This run uses the IHP SG13G2 PDK with a modified .lib file. The gates' delay, capacitance and power values were changed, so the results differ from those of the original IHP SG13G2. The other PDK files (.lef, .gds, wire RC) are unchanged.

===== src/rtl/uart_pkg.sv =====
// Shared constants for the oversampling UART receiver: FSM state encoding,
// parity modes and the expected-parity helper.
package uart_pkg;

  typedef enum logic [2:0] {
    IDLE   = 3'd0,
    HUNT   = 3'd1,
    START  = 3'd2,
    DATA   = 3'd3,
    PARITY = 3'd4,
    STOP   = 3'd5
  } state_e;

  localparam int PARITY_NONE = 0;
  localparam int PARITY_EVEN = 1;
  localparam int PARITY_ODD  = 2;

  // data must be zero-extended by the caller so unused upper bits add nothing
  function automatic logic exp_parity(input logic [8:0] data, input int mode);
    return (^data) ^ (mode == PARITY_ODD);
  endfunction

endpackage


===== src/rtl/uart_rx_os_if.sv =====
// Serial line, enable and received-word/status bundle of the UART receiver.
interface uart_rx_os_if #(parameter int DATA_BITS = 8);
  logic                 rx;
  logic                 tx_rx_start;
  logic                 rx_done;
  logic [DATA_BITS-1:0] data_out;
  logic                 parity_bit;
  logic                 parity_err;
  logic                 frame_err;
  logic                 break_det;
  logic [2:0]           current_state_rx;

  modport master (
    output rx, tx_rx_start,
    input  rx_done, data_out, parity_bit, parity_err, frame_err, break_det,
           current_state_rx
  );

  modport slave (
    input  rx, tx_rx_start,
    output rx_done, data_out, parity_bit, parity_err, frame_err, break_det,
           current_state_rx
  );
endinterface


===== src/rtl/uart_rx_sampler.sv =====
// Input synchroniser, free-running bit-phase counter and mid-bit 3-sample
// majority vote. bit_tick marks the cycle where bit_val is the voted bit.
module uart_rx_sampler #(
  parameter int OVERSAMPLE = 16
) (
  input  logic clk_baud,
  input  logic rst,
  input  logic rx,
  input  logic restart,
  output logic rx_s,
  output logic bit_val,
  output logic bit_tick
);

  localparam int SCW = $clog2(OVERSAMPLE);
  localparam logic [SCW-1:0] SC_LAST = SCW'(OVERSAMPLE - 1);
  localparam logic [SCW-1:0] MID_LO  = SCW'(OVERSAMPLE / 2 - 1);
  localparam logic [SCW-1:0] MID     = SCW'(OVERSAMPLE / 2);
  localparam logic [SCW-1:0] MID_HI  = SCW'(OVERSAMPLE / 2 + 1);

  logic           sync1, sync2;
  logic           smp_lo, smp_mid;
  logic [SCW-1:0] sc;

  always_ff @(posedge clk_baud) begin
    if (rst) begin
      sync1   <= 1'b1;
      sync2   <= 1'b1;
      sc      <= '0;
      smp_lo  <= 1'b1;
      smp_mid <= 1'b1;
    end else begin
      sync1 <= rx;
      sync2 <= sync1;
      if (restart || sc == SC_LAST) sc <= '0;
      else                          sc <= sc + SCW'(1);
      if (sc == MID_LO) smp_lo  <= sync2;
      if (sc == MID)    smp_mid <= sync2;
    end
  end

  // third sample is the live synchronised value at MID+1
  assign rx_s     = sync2;
  assign bit_tick = (sc == MID_HI);
  assign bit_val  = (smp_lo & smp_mid) | (smp_lo & sync2) | (smp_mid & sync2);

endmodule


===== src/rtl/uart_rx_os.sv =====
// Oversampling UART receiver: frame FSM over the sampler's voted bits, with
// parity, framing and break detection reported alongside the received word.
module uart_rx_os
  import uart_pkg::*;
#(
  parameter int DATA_BITS   = 8,
  parameter int OVERSAMPLE  = 16,
  parameter int PARITY_MODE = 1,
  parameter int STOP_BITS   = 1
) (
  input logic          clk_baud,
  input logic          rst,
  uart_rx_os_if.slave  bus
);

  localparam int BCW = $clog2(DATA_BITS + 1);
  localparam logic [BCW-1:0] BC_DATA_LAST = BCW'(DATA_BITS - 1);
  localparam logic [BCW-1:0] BC_STOP_LAST = BCW'(STOP_BITS - 1);

  state_e               state, nxt;
  logic                 rx_s, bit_val, bit_tick;
  logic                 restart, last_stop, brk;
  logic [DATA_BITS-1:0] shreg;
  logic [BCW-1:0]       bc;
  logic                 par_rx, ferr_p, all_zero;

  uart_rx_sampler #(.OVERSAMPLE(OVERSAMPLE)) u_sampler (
    .clk_baud (clk_baud),
    .rst      (rst),
    .rx       (bus.rx),
    .restart  (restart),
    .rx_s     (rx_s),
    .bit_val  (bit_val),
    .bit_tick (bit_tick)
  );

  assign brk                  = all_zero & ~bit_val;
  assign bus.current_state_rx = state;

  always_comb begin
    nxt       = state;
    restart   = 1'b0;
    last_stop = 1'b0;
    if (!bus.tx_rx_start) begin
      nxt = IDLE;
    end else begin
      case (state)
        IDLE:   if (rx_s) nxt = HUNT;
        HUNT:   if (!rx_s) begin
                  nxt     = START;
                  restart = 1'b1;
                end
        START:  if (bit_tick) nxt = bit_val ? HUNT : DATA;
        DATA:   if (bit_tick && bc == BC_DATA_LAST)
                  nxt = (PARITY_MODE == PARITY_NONE) ? STOP : PARITY;
        PARITY: if (bit_tick) nxt = STOP;
        // done is flagged on the last stop decision, not the stop bit's end,
        // so a back-to-back start edge is still seen from HUNT
        STOP:   if (bit_tick && bc == BC_STOP_LAST) begin
                  last_stop = 1'b1;
                  nxt       = brk ? IDLE : HUNT;
                end
        default: nxt = IDLE;
      endcase
    end
  end

  always_ff @(posedge clk_baud) begin
    if (rst) state <= IDLE;
    else     state <= nxt;
  end

  always_ff @(posedge clk_baud) begin
    if (rst) begin
      shreg          <= '0;
      bc             <= '0;
      par_rx         <= 1'b0;
      ferr_p         <= 1'b0;
      all_zero       <= 1'b0;
      bus.rx_done    <= 1'b0;
      bus.data_out   <= '0;
      bus.parity_bit <= 1'b0;
      bus.parity_err <= 1'b0;
      bus.frame_err  <= 1'b0;
      bus.break_det  <= 1'b0;
    end else begin
      bus.rx_done <= 1'b0;
      if (bus.tx_rx_start && bit_tick) begin
        case (state)
          START: if (!bit_val) begin
                   bc       <= '0;
                   par_rx   <= 1'b0;
                   ferr_p   <= 1'b0;
                   all_zero <= 1'b1;
                 end
          DATA: begin
            shreg    <= {bit_val, shreg[DATA_BITS-1:1]};
            all_zero <= all_zero & ~bit_val;
            bc       <= (bc == BC_DATA_LAST) ? '0 : bc + BCW'(1);
          end
          PARITY: begin
            par_rx   <= bit_val;
            all_zero <= all_zero & ~bit_val;
          end
          STOP: begin
            ferr_p   <= ferr_p | ~bit_val;
            all_zero <= all_zero & ~bit_val;
            bc       <= bc + BCW'(1);
            if (last_stop) begin
              bus.rx_done    <= 1'b1;
              bus.data_out   <= shreg;
              bus.parity_bit <= par_rx;
              bus.parity_err <= (PARITY_MODE != PARITY_NONE) &&
                                (par_rx != exp_parity(9'(shreg), PARITY_MODE));
              bus.frame_err  <= ferr_p | ~bit_val;
              bus.break_det  <= brk;
            end
          end
          default: ;
        endcase
      end
    end
  end

endmodule


===== src/flat_wrapper.sv =====
// flat-port wrapper written by rule: the top's interface ports become plain ports
module uart_rx_os_flat import uart_pkg::*;
#(
  parameter int DATA_BITS   = 8,
  parameter int OVERSAMPLE  = 16,
  parameter int PARITY_MODE = 1,
  parameter int STOP_BITS   = 1
)
  (clk_baud, rst, bus_rx, bus_tx_rx_start, bus_rx_done, bus_data_out, bus_parity_bit, bus_parity_err, bus_frame_err, bus_break_det, bus_current_state_rx);
  uart_rx_os_if #(.DATA_BITS(DATA_BITS)) bus_i ();
  input logic clk_baud;
  input logic rst;
  input wire logic [$bits(bus_i.rx)-1:0] bus_rx;
  input wire logic [$bits(bus_i.tx_rx_start)-1:0] bus_tx_rx_start;
  output wire logic [$bits(bus_i.rx_done)-1:0] bus_rx_done;
  output wire logic [$bits(bus_i.data_out)-1:0] bus_data_out;
  output wire logic [$bits(bus_i.parity_bit)-1:0] bus_parity_bit;
  output wire logic [$bits(bus_i.parity_err)-1:0] bus_parity_err;
  output wire logic [$bits(bus_i.frame_err)-1:0] bus_frame_err;
  output wire logic [$bits(bus_i.break_det)-1:0] bus_break_det;
  output wire logic [$bits(bus_i.current_state_rx)-1:0] bus_current_state_rx;
  assign bus_i.rx = bus_rx;
  assign bus_i.tx_rx_start = bus_tx_rx_start;
  assign bus_rx_done = bus_i.rx_done;
  assign bus_data_out = bus_i.data_out;
  assign bus_parity_bit = bus_i.parity_bit;
  assign bus_parity_err = bus_i.parity_err;
  assign bus_frame_err = bus_i.frame_err;
  assign bus_break_det = bus_i.break_det;
  assign bus_current_state_rx = bus_i.current_state_rx;
  uart_rx_os #(.DATA_BITS(DATA_BITS), .OVERSAMPLE(OVERSAMPLE), .PARITY_MODE(PARITY_MODE), .STOP_BITS(STOP_BITS)) u_core (.clk_baud(clk_baud), .rst(rst), .bus(bus_i));
endmodule

===== config.mk =====
export PLATFORM = ihp-sg13g2
export DESIGN_NAME = uart_rx_os_flat
export DESIGN_NICKNAME = d
export VERILOG_FILES = /design/src/rtl/uart_pkg.sv /design/src/rtl/uart_rx_os_if.sv /design/src/rtl/uart_rx_sampler.sv /design/src/rtl/uart_rx_os.sv /design/src/flat_wrapper.sv
export SDC_FILE = /design/constraint.sdc
export NUM_CORES = 1
export LEC_CHECK = 0
export BUFFER_PORTS_ARGS = -buffer_cell sg13g2_buf_2
export CORE_ASPECT_RATIO = 1.2
export CORE_MARGIN = 22
export CORE_UTILIZATION = 25
export CTS_BUF_LIST = sg13g2_buf_16
export DETAILED_ROUTE_END_ITERATION = 7
export LIB_FILES = /design/modified/sg13g2_stdcell_typ_1p20V_25C.lib
export PLACE_DENSITY = 0.47
export SYNTH_ARGS = -nofsm -noshare
export SYNTH_HDL_FRONTEND = slang
export SYNTH_SLANG_ARGS = --single-unit

===== constraint.sdc =====
create_clock -name clk_baud -period 1 [get_ports clk_baud]
set_input_delay 0.2 -clock clk_baud [delete_from_list [all_inputs] [get_ports clk_baud]]
set_output_delay 0.2 -clock clk_baud [all_outputs]
set_load 0.02 [all_outputs]

===== ihp-sg13g2_excerpts/config.mk =====
# Excerpt of ihp-sg13g2/config.mk
# A value set with ?= is a default, which the design's own settings replace.
export DONT_USE_CELLS += \
sg13g2_lgcp_1 \
sg13g2_sighold \
sg13g2_slgcp_1 \
sg13g2_dfrbp_2
export IO_PLACER_V ?= Metal2
export IO_PLACER_H ?= Metal3
export MIN_ROUTING_LAYER    ?= Metal2
export MAX_ROUTING_LAYER    ?= Metal5

===== ihp-sg13g2_excerpts/tech.lef =====
# Excerpt of ihp-sg13g2/lef/sg13g2_tech.lef
LAYER Metal1
  TYPE ROUTING ;
  DIRECTION HORIZONTAL ;
  PITCH 0.42 ;
  WIDTH 0.16 ;
END Metal1
LAYER Metal2
  TYPE ROUTING ;
  DIRECTION VERTICAL ;
  PITCH 0.48 ;
  WIDTH 0.20 ;
END Metal2
LAYER Metal3
  TYPE ROUTING ;
  DIRECTION HORIZONTAL ;
  PITCH 0.42 ;
  WIDTH 0.20 ;
END Metal3
LAYER Metal4
  TYPE ROUTING ;
  DIRECTION VERTICAL ;
  PITCH 0.48 ;
  WIDTH 0.20 ;
END Metal4
LAYER Metal5
  TYPE ROUTING ;
  DIRECTION HORIZONTAL ;
  PITCH 0.42 ;
  WIDTH 0.20 ;
END Metal5
# Excerpt of ihp-sg13g2/lef/sg13g2_stdcell.lef
SITE CoreSite
  CLASS CORE ;
  SIZE 0.48 BY 3.78 ;
END CoreSite

===== ihp-sg13g2_excerpts/setRC.tcl =====
# Excerpt of ihp-sg13g2/setRC.tcl
# kohm/um and pF/um, for estimates until the routed wires are extracted.
set_layer_rc -layer Metal2 -resistance 2.53519E-03 -capacitance 1.69121E-04
set_layer_rc -layer Metal3 -resistance 1.54329E-03 -capacitance 1.82832E-04
set_layer_rc -layer Metal4 -resistance 6.31424E-04 -capacitance 1.66454E-04
set_layer_rc -layer Metal5 -resistance 6.84051E-04 -capacitance 8.57431E-05
set_wire_rc -signal -resistance 2.07259E-03 -capacitance 1.73072E-04
set_wire_rc -clock -resistance 2.48603E-03 -capacitance 1.44812E-04

===== ihp-sg13g2_excerpts/modified/cells.lib =====
/* modified .lib (not the original values) */
/* An excerpt, not the whole library; the values are the modified ones that the flow read. It holds,
   for a selection of cell families, the type with the most instances after synthesis. Some cells of
   the worst setup path after layout are included. Delay tables are given for some arcs of that
   path, cut to the rows and columns near its slews and loads. The other tables are samples, cut to
   their first index points. Other cells, attributes and tables are omitted. */
/* /design/modified/sg13g2_stdcell_typ_1p20V_25C.lib (modified) */
library (sg13g2_stdcell_typ_1p20V_25C) {
  delay_model : table_lookup;
  capacitive_load_unit (1,pf);
  leakage_power_unit : "1pW";
  time_unit : "1ns";
  voltage_unit : "1V";
  input_threshold_pct_fall : 50;
  input_threshold_pct_rise : 50;
  nom_voltage : 1.2;
  output_threshold_pct_fall : 50;
  output_threshold_pct_rise : 50;
  slew_lower_threshold_pct_fall : 20;
  slew_lower_threshold_pct_rise : 20;
  slew_upper_threshold_pct_fall : 80;
  slew_upper_threshold_pct_rise : 80;
  power_lut_template (POWER_7x7ds1) {
    variable_1 : input_transition_time;
    variable_2 : total_output_net_capacitance;
  }
  lu_table_template (TIMING_DELAY_7x7ds1) {
    variable_1 : input_net_transition;
    variable_2 : total_output_net_capacitance;
  }
  power_lut_template (passive_POWER_7x1ds1) {
    variable_1 : input_transition_time;
  }
  cell (sg13g2_a21oi_1) {
    area : 9.072;
    cell_leakage_power : 96.1607;
    pin (Y) {
      direction : "output";
      function : "!((A1*A2)+B1)";
      timing () {
        related_pin : "A2";
        timing_sense : negative_unate;
        timing_type : combinational;
        cell_fall (TIMING_DELAY_7x7ds1) {
          index_1 ("0.0186, 0.0966");
          index_2 ("0.001, 0.0234");
          values ( \
            "0.0406656, 0.128566", \
            "0.0674484, 0.163292" \
          );
        }
      }
      internal_power () {
        related_pin : "B1";
        rise_power (POWER_7x7ds1) {
          index_1 ("0.0186, 0.0966, 0.174");
          index_2 ("0.001, 0.0234, 0.039");
          values ( \
            "0.00216068, 0.00259179, 0.00255202", \
            "0.00210341, 0.00235201, 0.00239829", \
            "0.00225179, 0.00227825, 0.00233558" \
          );
        }
      }
    }
    pin (A1) {
      direction : "input";
      capacitance : 0.00325503;
      rise_capacitance : 0.00322479;
      fall_capacitance : 0.00328527;
    }
    pin (A2) {
      direction : "input";
      capacitance : 0.00329345;
      rise_capacitance : 0.00334349;
      fall_capacitance : 0.00324341;
    }
    pin (B1) {
      direction : "input";
      capacitance : 0.00310855;
      rise_capacitance : 0.0031847;
      fall_capacitance : 0.00303241;
    }
  }
  cell (sg13g2_and2_1) {
    area : 9.072;
    cell_leakage_power : 89.4465;
    pin (X) {
      direction : "output";
      function : "(A*B)";
    }
    pin (A) {
      direction : "input";
      capacitance : 0.0021866;
      rise_capacitance : 0.00218816;
      fall_capacitance : 0.00218504;
    }
    pin (B) {
      direction : "input";
      capacitance : 0.00218106;
      rise_capacitance : 0.00222697;
      fall_capacitance : 0.00213516;
    }
  }
  cell (sg13g2_and3_1) {
    area : 12.7008;
    pin (X) {
      direction : "output";
      function : "(A*B*C)";
      timing () {
        related_pin : "C";
        timing_sense : positive_unate;
        timing_type : combinational;
        cell_rise (TIMING_DELAY_7x7ds1) {
          index_1 ("0.0186, 0.0966, 0.174");
          index_2 ("0.001, 0.0234");
          values ( \
            "0.103996, 0.180107", \
            "0.13332, 0.210091", \
            "0.154307, 0.23255" \
          );
        }
      }
    }
    pin (A) {
      direction : "input";
      capacitance : 0.00218072;
      rise_capacitance : 0.0021746;
      fall_capacitance : 0.00218683;
    }
    pin (B) {
      direction : "input";
      capacitance : 0.00216239;
      rise_capacitance : 0.00219862;
      fall_capacitance : 0.00212617;
    }
    pin (C) {
      direction : "input";
      capacitance : 0.00216933;
      rise_capacitance : 0.00221588;
      fall_capacitance : 0.00212278;
    }
  }
  cell (sg13g2_buf_1) {
    area : 7.2576;
    cell_leakage_power : 58.468;
    pin (X) {
      direction : "output";
      function : "A";
      timing () {
        related_pin : "A";
        timing_sense : positive_unate;
        timing_type : combinational;
        cell_rise (TIMING_DELAY_7x7ds1) {
          index_1 ("0.0186, 0.0966, 0.174");
          index_2 ("0.001, 0.0234");
          values ( \
            "0.0407547, 0.0945583", \
            "0.0680389, 0.122367", \
            "0.0851062, 0.140039" \
          );
        }
      }
    }
    pin (A) {
      direction : "input";
      capacitance : 0.00165227;
      rise_capacitance : 0.00167369;
      fall_capacitance : 0.00163086;
    }
  }
  cell (sg13g2_dfrbpq_1) {
    area : 48.9888;
    cell_leakage_power : 357.361;
    pin (Q) {
      direction : "output";
      function : "IQ";
      timing () {
        related_pin : "CLK";
        timing_sense : non_unate;
        timing_type : rising_edge;
        cell_rise (TIMING_DELAY_7x7ds1) {
          index_1 ("0.0186, 0.0966");
          index_2 ("0.0234, 0.039, 0.0648");
          values ( \
            "0.186107, 0.222492, 0.282863", \
            "0.21815, 0.254633, 0.314703" \
          );
        }
      }
    }
    pin (CLK) {
      direction : "input";
      capacitance : 0.00276968;
      rise_capacitance : 0.00296935;
      fall_capacitance : 0.00253673;
      internal_power () {
        rise_power (passive_POWER_7x1ds1) {
          index_1 ("0.0186, 0.0966, 0.174");
          values ( \
            "0.0132562, 0.0127926, 0.0128243" \
          );
        }
      }
    }
    pin (D) {
      direction : "input";
      capacitance : 0.00141962;
      rise_capacitance : 0.00140953;
      fall_capacitance : 0.00142972;
    }
    pin (RESET_B) {
      direction : "input";
      capacitance : 0.00508666;
      rise_capacitance : 0.00509659;
      fall_capacitance : 0.00507838;
    }
    ff (IQ,IQN) {
      clear : "RESET_B'";
      clocked_on : "CLK";
      next_state : "D";
    }
  }
  cell (sg13g2_inv_1) {
    area : 5.4432;
    cell_leakage_power : 42.2121;
    pin (Y) {
      direction : "output";
      function : "!(A)";
      timing () {
        related_pin : "A";
        timing_sense : negative_unate;
        timing_type : combinational;
        cell_rise (TIMING_DELAY_7x7ds1) {
          index_1 ("0.0186, 0.0966, 0.174");
          index_2 ("0.001, 0.0234");
          values ( \
            "0.0148066, 0.0611258", \
            "0.02868, 0.0917129", \
            "0.0356107, 0.115942" \
          );
        }
      }
    }
    pin (A) {
      direction : "input";
      capacitance : 0.00206456;
      rise_capacitance : 0.00210182;
      fall_capacitance : 0.00202731;
    }
  }
  cell (sg13g2_mux2_1) {
    area : 18.144;
    cell_leakage_power : 105.926;
    pin (X) {
      direction : "output";
      function : "(!S*A0)+(S*A1)";
      timing () {
        related_pin : "A0";
        timing_sense : positive_unate;
        timing_type : combinational;
        cell_rise (TIMING_DELAY_7x7ds1) {
          index_1 ("0.0186, 0.0966");
          index_2 ("0.001, 0.0234");
          values ( \
            "0.0762072, 0.144328", \
            "0.110464, 0.178905" \
          );
        }
      }
    }
    pin (A0) {
      direction : "input";
      capacitance : 0.00225225;
      rise_capacitance : 0.00228664;
      fall_capacitance : 0.00221784;
    }
    pin (A1) {
      direction : "input";
      capacitance : 0.00233653;
      rise_capacitance : 0.00237079;
      fall_capacitance : 0.00230228;
    }
    pin (S) {
      direction : "input";
      capacitance : 0.00409075;
      rise_capacitance : 0.00412824;
      fall_capacitance : 0.00405326;
    }
  }
  cell (sg13g2_nand2_1) {
    area : 7.2576;
    cell_leakage_power : 58.4968;
    pin (Y) {
      direction : "output";
      function : "!(A*B)";
      internal_power () {
        related_pin : "B";
        rise_power (POWER_7x7ds1) {
          index_1 ("0.0186, 0.0966, 0.174");
          index_2 ("0.001, 0.0234, 0.039");
          values ( \
            "0.00161125, 0.00173311, 0.00171273", \
            "0.00148524, 0.00162067, 0.00162496", \
            "0.00158133, 0.00156973, 0.00160038" \
          );
        }
      }
    }
    pin (A) {
      direction : "input";
      capacitance : 0.00259734;
      rise_capacitance : 0.00263488;
      fall_capacitance : 0.0025598;
    }
    pin (B) {
      direction : "input";
      capacitance : 0.00268031;
      rise_capacitance : 0.00278643;
      fall_capacitance : 0.00257418;
    }
  }
  cell (sg13g2_nand4_1) {
    area : 10.8864;
    pin (Y) {
      direction : "output";
      function : "!(A*B*C*D)";
      timing () {
        related_pin : "B";
        timing_sense : negative_unate;
        timing_type : combinational;
        cell_rise (TIMING_DELAY_7x7ds1) {
          index_1 ("0.0186, 0.0966, 0.174");
          index_2 ("0.001, 0.0234");
          values ( \
            "0.0262445, 0.0795116", \
            "0.0503051, 0.116064", \
            "0.0636914, 0.14572" \
          );
        }
      }
    }
    pin (A) {
      direction : "input";
      capacitance : 0.00258393;
      rise_capacitance : 0.00261222;
      fall_capacitance : 0.00255562;
    }
    pin (B) {
      direction : "input";
      capacitance : 0.00270931;
      rise_capacitance : 0.00279628;
      fall_capacitance : 0.00262232;
    }
    pin (C) {
      direction : "input";
      capacitance : 0.00272616;
      rise_capacitance : 0.00282458;
      fall_capacitance : 0.00262775;
    }
    pin (D) {
      direction : "input";
      capacitance : 0.00269941;
      rise_capacitance : 0.00280914;
      fall_capacitance : 0.00258968;
    }
  }
  cell (sg13g2_nor2_1) {
    area : 7.2576;
    cell_leakage_power : 57.2172;
    pin (Y) {
      direction : "output";
      function : "!(A+B)";
      timing () {
        related_pin : "A";
        timing_sense : negative_unate;
        timing_type : combinational;
        cell_rise (TIMING_DELAY_7x7ds1) {
          index_1 ("0.0186, 0.0966");
          index_2 ("0.001, 0.0234");
          values ( \
            "0.0532738, 0.219605", \
            "0.0833255, 0.259131" \
          );
        }
      }
    }
    pin (A) {
      direction : "input";
      capacitance : 0.00243254;
      rise_capacitance : 0.00240974;
      fall_capacitance : 0.00245534;
    }
    pin (B) {
      direction : "input";
      capacitance : 0.00233525;
      rise_capacitance : 0.00239422;
      fall_capacitance : 0.00227627;
    }
  }
  cell (sg13g2_o21ai_1) {
    area : 9.072;
    cell_leakage_power : 70.9184;
    pin (Y) {
      direction : "output";
      function : "!((A1+A2)*B1)";
      timing () {
        related_pin : "A1";
        timing_sense : negative_unate;
        timing_type : combinational;
        cell_rise (TIMING_DELAY_7x7ds1) {
          index_1 ("0.0186, 0.0966, 0.174");
          index_2 ("0.001, 0.0234, 0.039");
          values ( \
            "0.0481259, 0.161011, 0.238308", \
            "0.0686508, 0.184343, 0.261844", \
            "0.0819965, 0.204311, 0.282095" \
          );
        }
      }
    }
    pin (A1) {
      direction : "input";
      capacitance : 0.00246123;
      rise_capacitance : 0.00252885;
      fall_capacitance : 0.00239361;
    }
    pin (A2) {
      direction : "input";
      capacitance : 0.00243864;
      rise_capacitance : 0.0025751;
      fall_capacitance : 0.00230217;
    }
    pin (B1) {
      direction : "input";
      capacitance : 0.00234303;
      rise_capacitance : 0.00240872;
      fall_capacitance : 0.00227734;
    }
  }
  cell (sg13g2_or2_1) {
    area : 9.072;
    cell_leakage_power : 88.4691;
    pin (X) {
      direction : "output";
      function : "(A+B)";
    }
    pin (A) {
      direction : "input";
      capacitance : 0.00241938;
      rise_capacitance : 0.00241011;
      fall_capacitance : 0.00242863;
    }
    pin (B) {
      direction : "input";
      capacitance : 0.00225118;
      rise_capacitance : 0.00230198;
      fall_capacitance : 0.00220036;
    }
  }
  cell (sg13g2_or4_1) {
    area : 14.5152;
    pin (X) {
      direction : "output";
      function : "(A+B+C+D)";
      timing () {
        related_pin : "B";
        timing_sense : positive_unate;
        timing_type : combinational;
        cell_fall (TIMING_DELAY_7x7ds1) {
          index_1 ("0.0186, 0.0966");
          index_2 ("0.001, 0.0234");
          values ( \
            "0.184951, 0.273623", \
            "0.212008, 0.30084" \
          );
        }
      }
    }
    pin (A) {
      direction : "input";
      capacitance : 0.00253609;
      rise_capacitance : 0.002549;
      fall_capacitance : 0.00252319;
    }
    pin (B) {
      direction : "input";
      capacitance : 0.00244721;
      rise_capacitance : 0.00248161;
      fall_capacitance : 0.00241282;
    }
    pin (C) {
      direction : "input";
      capacitance : 0.0024151;
      rise_capacitance : 0.00246506;
      fall_capacitance : 0.00236515;
    }
    pin (D) {
      direction : "input";
      capacitance : 0.00233464;
      rise_capacitance : 0.00243684;
      fall_capacitance : 0.00223245;
    }
  }
  cell (sg13g2_tiehi) {
    area : 7.2576;
    cell_leakage_power : 24.3878;
    pin (L_HI) {
      direction : "output";
      function : "1";
    }
  }
  cell (sg13g2_xnor2_1) {
    area : 14.5152;
    cell_leakage_power : 142.18;
    pin (Y) {
      direction : "output";
      function : "!(A^B)";
      timing () {
        related_pin : "A";
        timing_sense : non_unate;
        timing_type : combinational;
        cell_rise (TIMING_DELAY_7x7ds1) {
          index_1 ("0.0186, 0.0966, 0.174");
          index_2 ("0.001, 0.0234, 0.039");
          values ( \
            "0.0592917, 0.203192, 0.301218", \
            "0.0893122, 0.238255, 0.336678", \
            "0.107961, 0.26854, 0.367813" \
          );
        }
      }
    }
    pin (A) {
      direction : "input";
      capacitance : 0.00416012;
      rise_capacitance : 0.00418469;
      fall_capacitance : 0.00413556;
    }
    pin (B) {
      direction : "input";
      capacitance : 0.00376535;
      rise_capacitance : 0.00378111;
      fall_capacitance : 0.00374959;
    }
  }
}

# results with the modified .lib
### After elaboration in Yosys (flattened, before gate mapping)

Index checks and enable logic that the tools add are counted.
W data, S select, Z words.

| storage, ports and cells | value |
|---|---|
| flip-flop bits (word level) | 39 |
| bits of input ports | 4 |
| output and inout port bits | 16 |
| word-level logic and storage cells | 94 |

| cells by class | value |
|---|---|
| add/subtract/negate cells | 2 |
| eq/ne operators | 18 |
| mux-type cells | 24 |
| bitwise gates (word level) | 11 |
| reductions and logical operators | 22 |

Operators with widths:

| kind | number |
|---|---|
| $mux W3 | 6 |
| $pmux W3 S6 | 1 |
| $reduce_and A3 Y1 | 5 |
| $eq A4 B4 Y1 const B | 3 |
| $pmux W4 S3 | 1 |
| $mux W1 | 10 |
| $reduce_xor A9 Y1 | 1 |
| $add A4 B1 Y4 const B | 2 |
| $eq A4 B3 Y1 const B | 2 |
| $mux W4 | 2 |
| $ne A2 B1 Y1 const B | 4 |
| $eq A3 B2 Y1 const B | 2 |
| $eq A3 B3 Y1 const B | 2 |
| $ne A2 B2 Y1 const B | 3 |
| $pmux W1 S2 | 3 |
| $reduce_and A6 Y1 | 1 |
| $reduce_bool A2 Y1 | 3 |
| $reduce_or A3 Y1 | 2 |
| $and A1 B1 Y1 | 4 |
| $logic_not A4 Y1 | 1 |
| $not A1 Y1 | 4 |
| $reduce_or A2 Y1 | 2 |
| $eq A3 B1 Y1 const B | 1 |
| $logic_and A1 B1 Y1 | 3 |
| other kinds (7) | 9 |

### Depth between registers and ports, before layout

| logic depth | value |
|---|---|
| depth in word-level cells | 8 |
| gate-level depth with buffers | 7 |
| depth with buffers taken out | 5 |

### By module

From an unflattened synthesis, not the netlist that was laid out.

| second synthesis, totals | value |
|---|---|
| cells, all modules | 228 |
| area total of the unflattened synthesis | 3685.0 sq um |

Modules (own cells, without submodules):

| module | times used | cells each | area an instance (sq um) | sequential area each (sq um) |
|---|---|---|---|---|
| uart_rx_os | 1 | 194 | 3017.3 | 1518.7 |
| uart_rx_sampler | 1 | 34 | 667.7 | 391.9 |

### Worst setup path before layout

No wires, ideal clock.

| path | value |
|---|---|
| kind | flip-flop to flip-flop |
| from | register u_core.state[2], in the netlist u_core.bus.current_state_rx[2] |
| to | register u_core.state[0], in the netlist u_core.bus.current_state_rx[0] |
| data arrival time | 879 ps |
| data required time | 900 ps |
| path slack | 21 ps |
| stages on the path, launching flop included | 7 |
| cell sequence | dfrbpq_1 buf_2 xnor2_1 a21oi_1 or3_1 or4_1 nand4_1 |

| between the ends | value |
|---|---|
| cells in the longest elaborated chain, start to end | 3 |
| elaborated cells between the ends (all ways) | 14 |
| classes of those cells | 11 x eq/ne; 1 x mux; 2 x reduce/logical |

Ends and longest elaborated chain:

| item | line | text |
|---|---|---|
| start, declared | uart_rx_os.sv:20 | `state_e state, nxt;` |
| start signal, assigned | uart_rx_os.sv:70 | `else state <= nxt;` |
| $eq A3 B3 Y1, or another cell as far along | uart_rx_os.sv:47 | `case (state)` |
| $ne A2 B1 Y1 (no source line) / $ne A2 B2 Y1 (equally long branches) | n/a |  |
| $reduce_and A6 Y1 (no source line) | n/a |  |

Several ways; a longest one is shown, not always the timed one.
A chain may end at the register's enable or synchronous reset.

### Worst setup path after layout

| path | value |
|---|---|
| from | register u_core.bc[2] |
| to | register u_core.state[0], in the netlist u_core.bus.current_state_rx[0] |

| between the ends | value |
|---|---|
| cells in the longest elaborated chain, start to end | 4 |
| elaborated cells between the ends (all ways) | 7 |
| classes of those cells | 3 x eq/ne; 4 x reduce/logical |

Ends and longest elaborated chain:

| item | line | text |
|---|---|---|
| start, declared | uart_rx_os.sv:24 | `logic [BCW-1:0] bc;` |
| start signal, assigned | uart_rx_os.sv:99 | `bc <= (bc == BC_DATA_LAST) ? '0 : bc + BCW'(1);` |
| start signal, assigned | uart_rx_os.sv:108 | `bc <= bc + BCW'(1);` |
| $eq A4 B3 Y1 / $logic_not A4 Y1 (equally long branches) | uart_rx_os.sv:54, uart_rx_os.sv:59 |  |
| $logic_and A1 B1 Y1 (on tied branches) | uart_rx_os.sv:54, uart_rx_os.sv:59 |  |
| $ne A2 B1 Y1 (no source line) | n/a |  |
| $reduce_and A6 Y1 (no source line) * | n/a |  |

Mark *: on every way between the ends. The rest lies on a longest branch, timed or not.

### The excerpt's cells in the synthesized netlist

Cells by type:

| cell type | number | area of all instances (sq um) |
|---|---|---|
| dfrbpq_1 | 39 | 1910.6 |
| nand2_1 | 37 | 268.5 |
| a21oi_1 | 31 | 281.2 |
| o21ai_1 | 18 | 163.3 |
| nor2_1 | 13 | 94.3 |
| inv_1 | 8 | 43.5 |
| xnor2_1 | 7 | 101.6 |
| buf_1 | 7 | 50.8 |
| nand4_1 | 4 | 43.5 |
| and2_1 | 3 | 27.2 |
| or2_1 | 3 | 27.2 |
| mux2_1 | 2 | 36.3 |
| or4_1 | 2 | 29.0 |
| and3_1 | 1 | 12.7 |
| tiehi | 1 | 7.3 |
| other types (16) | 54 | 600.5 |
| all cells | 230 | 3697.7 |

### Cell delays on the worst setup path of the routed design

Loads are pin plus wire capacitance. Wire resistance can move a delay away from a plain table lookup.

| start of the path | value |
|---|---|
| kind | flip-flop to flip-flop |
| clock arrival at the launching flip-flop | 0.1179 ns |

Arcs:

| cell type | timing arc | edges | wire delay to the input (ns) | input transition (ns) | fanout | load capacitance (pF) | cell delay (ns) | arrival at the output (ns) |
|---|---|---|---|---|---|---|---|---|
| dfrbpq_1 | CLK->Q | rise->rise | 0.0000 | 0.0171 | 5 | 0.0257 | 0.1906 | 0.3086 |
| and3_1 | C->X | rise->rise | 0.0005 | 0.0925 | 3 | 0.0111 | 0.1664 | 0.4754 |
| a21oi_1 | A2->Y | rise->fall | 0.0001 | 0.0621 | 2 | 0.0088 | 0.0878 | 0.5633 |
| or3_1 | B->X | fall->fall | 0.0001 | 0.0663 | 3 | 0.0104 | 0.1802 | 0.7436 |
| or4_1 | B->X | fall->fall | 0.0001 | 0.0562 | 1 | 0.0054 | 0.2155 | 0.9592 |
| nand4_1 | B->Y | fall->rise | 0.0001 | 0.0494 | 1 | 0.0031 | 0.0412 | 1.0004 |

| at the end point | value |
|---|---|
| data arrival time | 1.0005 ns |
| data required time | 1.0178 ns |
| path slack | 0.0174 ns |

# results with the modified .lib
==> run_results.csv <==
group,metric,value,unit
setup_path,crit_arrival,1000,ps
job,cap_violations,0,
clocking,clkLatencyLatePin,120,ps
grt,grt_use_metal4,0,
die,tap_cells,0,
setup_path,critPathMaxFanout,5,
sta,timing.fmax,1020,MHz
clocking,htreeDepth,3,
placement,portBuffers,19,
synthesis,synth_area,0.00370,mm²
die,core,0.0147,mm²
sta,maxSlewHeadroom,0.927,
layout,nets,345,
grt,antenna_found_initial,0,
detailed_routing,vias,1776,
grt,grtUsagemetal3,0.0561,
layout,final_cell_area,0.00495,mm²
grt,metal2_usage,0.0953,
power,p_per_area,999,mW/mm²
layout,syn_to_final_growth,33.9,%
die,die_w,155,µm
power,leakage,276,nW
sta,setup_viol,0,
layout,final_layout_size_suffix_gt1_frac,0.182,
sta,min_period,983,ps
synthesis,synth-seq-area-share,0.517,
sta,slew_violations,0,
sta,max_slew.worst_pin.slew,183,ps
sta,period_share,0.983,
setup_path,start_kind,"flop",
clocking,root_buffer,"buf_16",
synthesis,syn_avg_cell_area,16.1,µm²
placement,dp_hpwl,5.47,mm
clocking,holdBufCountCts,0,
setup_path,cp_slowest_stage_delay,220,ps
layout,num_antenna_cells,0,
detailed_routing,wl_metal4,27,µm
synthesis,ys_warn_count,1,
synthesis,yosysMostFrequentCell,"dfrbpq_1",
sta,fin_worst_skew,1.18,ps
detailed_routing,wl_metal2,4.06,mm
grt,grt_usage,0.0367,
synthesis,synth_flop_cell,"dfrbpq_1",
clocking,clock_sinks,39,
detailed_routing,antenna_left,0,
setup_path,end_kind,"flop",
setup_path,crit_type,"flop to flop",
min_path,min_path_type,"primary input to flop",
grt,grt_max_degree,9,
detailed_routing,first_pass_iters,4,
die,start_util,0.252,
die,rows,35,
layout,n_fill_cell,989,
layout,final_cell_count_no_fill,340,
clocking,clkTransAtPathRegs,20,ps
setup_path,crit_family,"simple AND/OR/NAND/NOR gates",
placement,dpl.cell_count,326,
grt,grt_pass1_wl,11.1,mm
die,fp.dieH,177,µm
die,io-pin-count,20,
clocking,clk_path_buf_depth,2,
sta,worst_slack,17.4,ps
synthesis,ys_types,31,
detailed_routing,drt_wl_total,7.08,mm
synthesis,synth_seq_cells,39,
placement,placedInstanceArea,0.00442,mm²
clocking,cts_tree,"done",
synthesis,synth_area_leaders,"dfrbpq_1 (52%), a21oi_1 (7.6%), nand2_1 (7.3%)",
setup_path,crit_buf_inv,0,
detailed_routing,routed_via_density,5.22,
sta,fin_setup_tns,0,ps
detailed_routing,drtIter0Drc,41,
placement,place_congestion,0.464,
setup_path,required,1020,ps
detailed_routing,post_drt_wl_per_cell,20.8,µm
grt,grt_overflow,0,
grt,grt-busiest-layer,"Metal2",
synthesis,synth_common_cells,"dfrbpq_1 (39), nand2_1 (37), a21oi_1 (31), o21ai_1 (18), nor2_1 (13)",
sta,rsz0062_at_grt,"true",
setup_path,path_cells,"and3_1, a21oi_1, or3_1, or4_1, nand4_1",
layout,utilization,0.338,
die,die_area,0.0275,mm²
synthesis,yosysTopAreaCellShare,0.517,
grt,grt_pass1_vias,1791,
detailed_routing,drcViolationCount,0,
detailed_routing,dr_wl_metal3,2.99,mm
setup_path,cpMaxStageDelayCell,"or4_1",
sta,finalHoldViolations,0,
run_status,outcome,"complete, no violations",
placement,post-place-ws,-92.3,ps
power,peakVddDrop,12.0,mV
sta,drv_fanout,0,
clocking,cts_made_buffers,9,
synthesis,syn-instance-count,230,
synthesis,synth_area_leader_cell,"dfrbpq_1",
==> per-layer routing <==
metal | vias up | part of all wire
Metal1 | 998 | -
Metal2 | 770 | 0.57
Metal3 | 8 | 0.42
Metal4 | 0 | 0.0038
Metal5 | - | 0
==> worst reg2reg max path, stage delays in order, from the launching register on <==
cell and delay [ps]:
dfrbpq_1 190, and3_1 170, a21oi_1 90, or3_1 180, or4_1 220, nand4_1 40
==> what timing repair did <==
action	CTS	global route
setup buffers	1	4
gates resized for setup	2	20
endpoints found under the setup margin	15	26
pin swaps	2	5
==> area by class of cell <==
class                   instances  area (µm²)  area share
inverters                       8        43.5     0.00879
clock inverters                 1        5.44     0.00110
clock buffers                   9         408      0.0824
multi-input cells             170        1680       0.340
repair buffers                 74         613       0.124
tie cells                      39         283      0.0572
flip-flops and latches         39        1910       0.387
==> final timing paths <==
check                         start                             end  slack (ps)  cells past startpoint
max                    u_core.bc[2]  u_core.bus.current_state_rx[0]          20                      5
min                          bus_rx          u_core.u_sampler.sync1         230                      2
max reg2reg            u_core.bc[2]  u_core.bus.current_state_rx[0]          20                      5
min reg2reg  u_core.u_sampler.sync1           u_core.u_sampler.rx_s         240                      1
==> cells in the final DEF (no fill, tap or decap), types with 4 or more instances in the layout <==
cell	Yosys	final
tiehi	1	39
nand2b_1	7	7
nand3b_1	4	4
dfrbpq_1	39	37
xnor2_1	7	7
nand4_1	4	4
nor2_1	13	12
a21oi_1	31	29
buf_16	0	9
nor4_1	6	5
buf_2	4	33
inv_1	8	9
nor3_1	6	4
xor2_1	4	4
buf_1	7	40
o21ai_1	18	18
nand3_1	10	10
nand2_1	37	34
==> logic make-up (layout without fill, tap and decap cells) <==
kind of cell,Yosys count,in the layout,synth area share
xor gates and xnor gates,11,11,0.0432
and+or+nand+nor,105,105,0.257
other,1,39,0.00196
buffers and inverters,20,92,0.0417
muxes,2,2,0.00981
DFF,39,39,0.517
AOI/OAI and AO/OA,52,52,0.130
==> where the power goes <==
group | internal [W] | switching (W)
clock network | 0.00182 | 0.000458
logic | 0.0000465 | 0.0000720
registers | 0.00254 | 0.00000535
total | 0.00441 | 0.000536
==> registers in the layout, summed over array words and instances (netlist names), 3 cells and up <==
| register | cells |
|---|---|
| u_core.bus.data_out | 8 |
| u_core.shreg | 8 |
| u_core.bc | 4 |
| u_core.u_sampler.sc | 4 |
| u_core.bus.current_state_rx | 3 |
==> through the flow <==
step | hold slack, ps | power (W)
floorplan | 232 | 0.00263
finish | 227 | 0.00494
global placement | 235 | 0.00267
CTS | 218 | 0.00498
global route | 224 | 0.00506
detailed placement | 237 | 0.00268
Note: power is estimated with default switching activity, not from simulation.
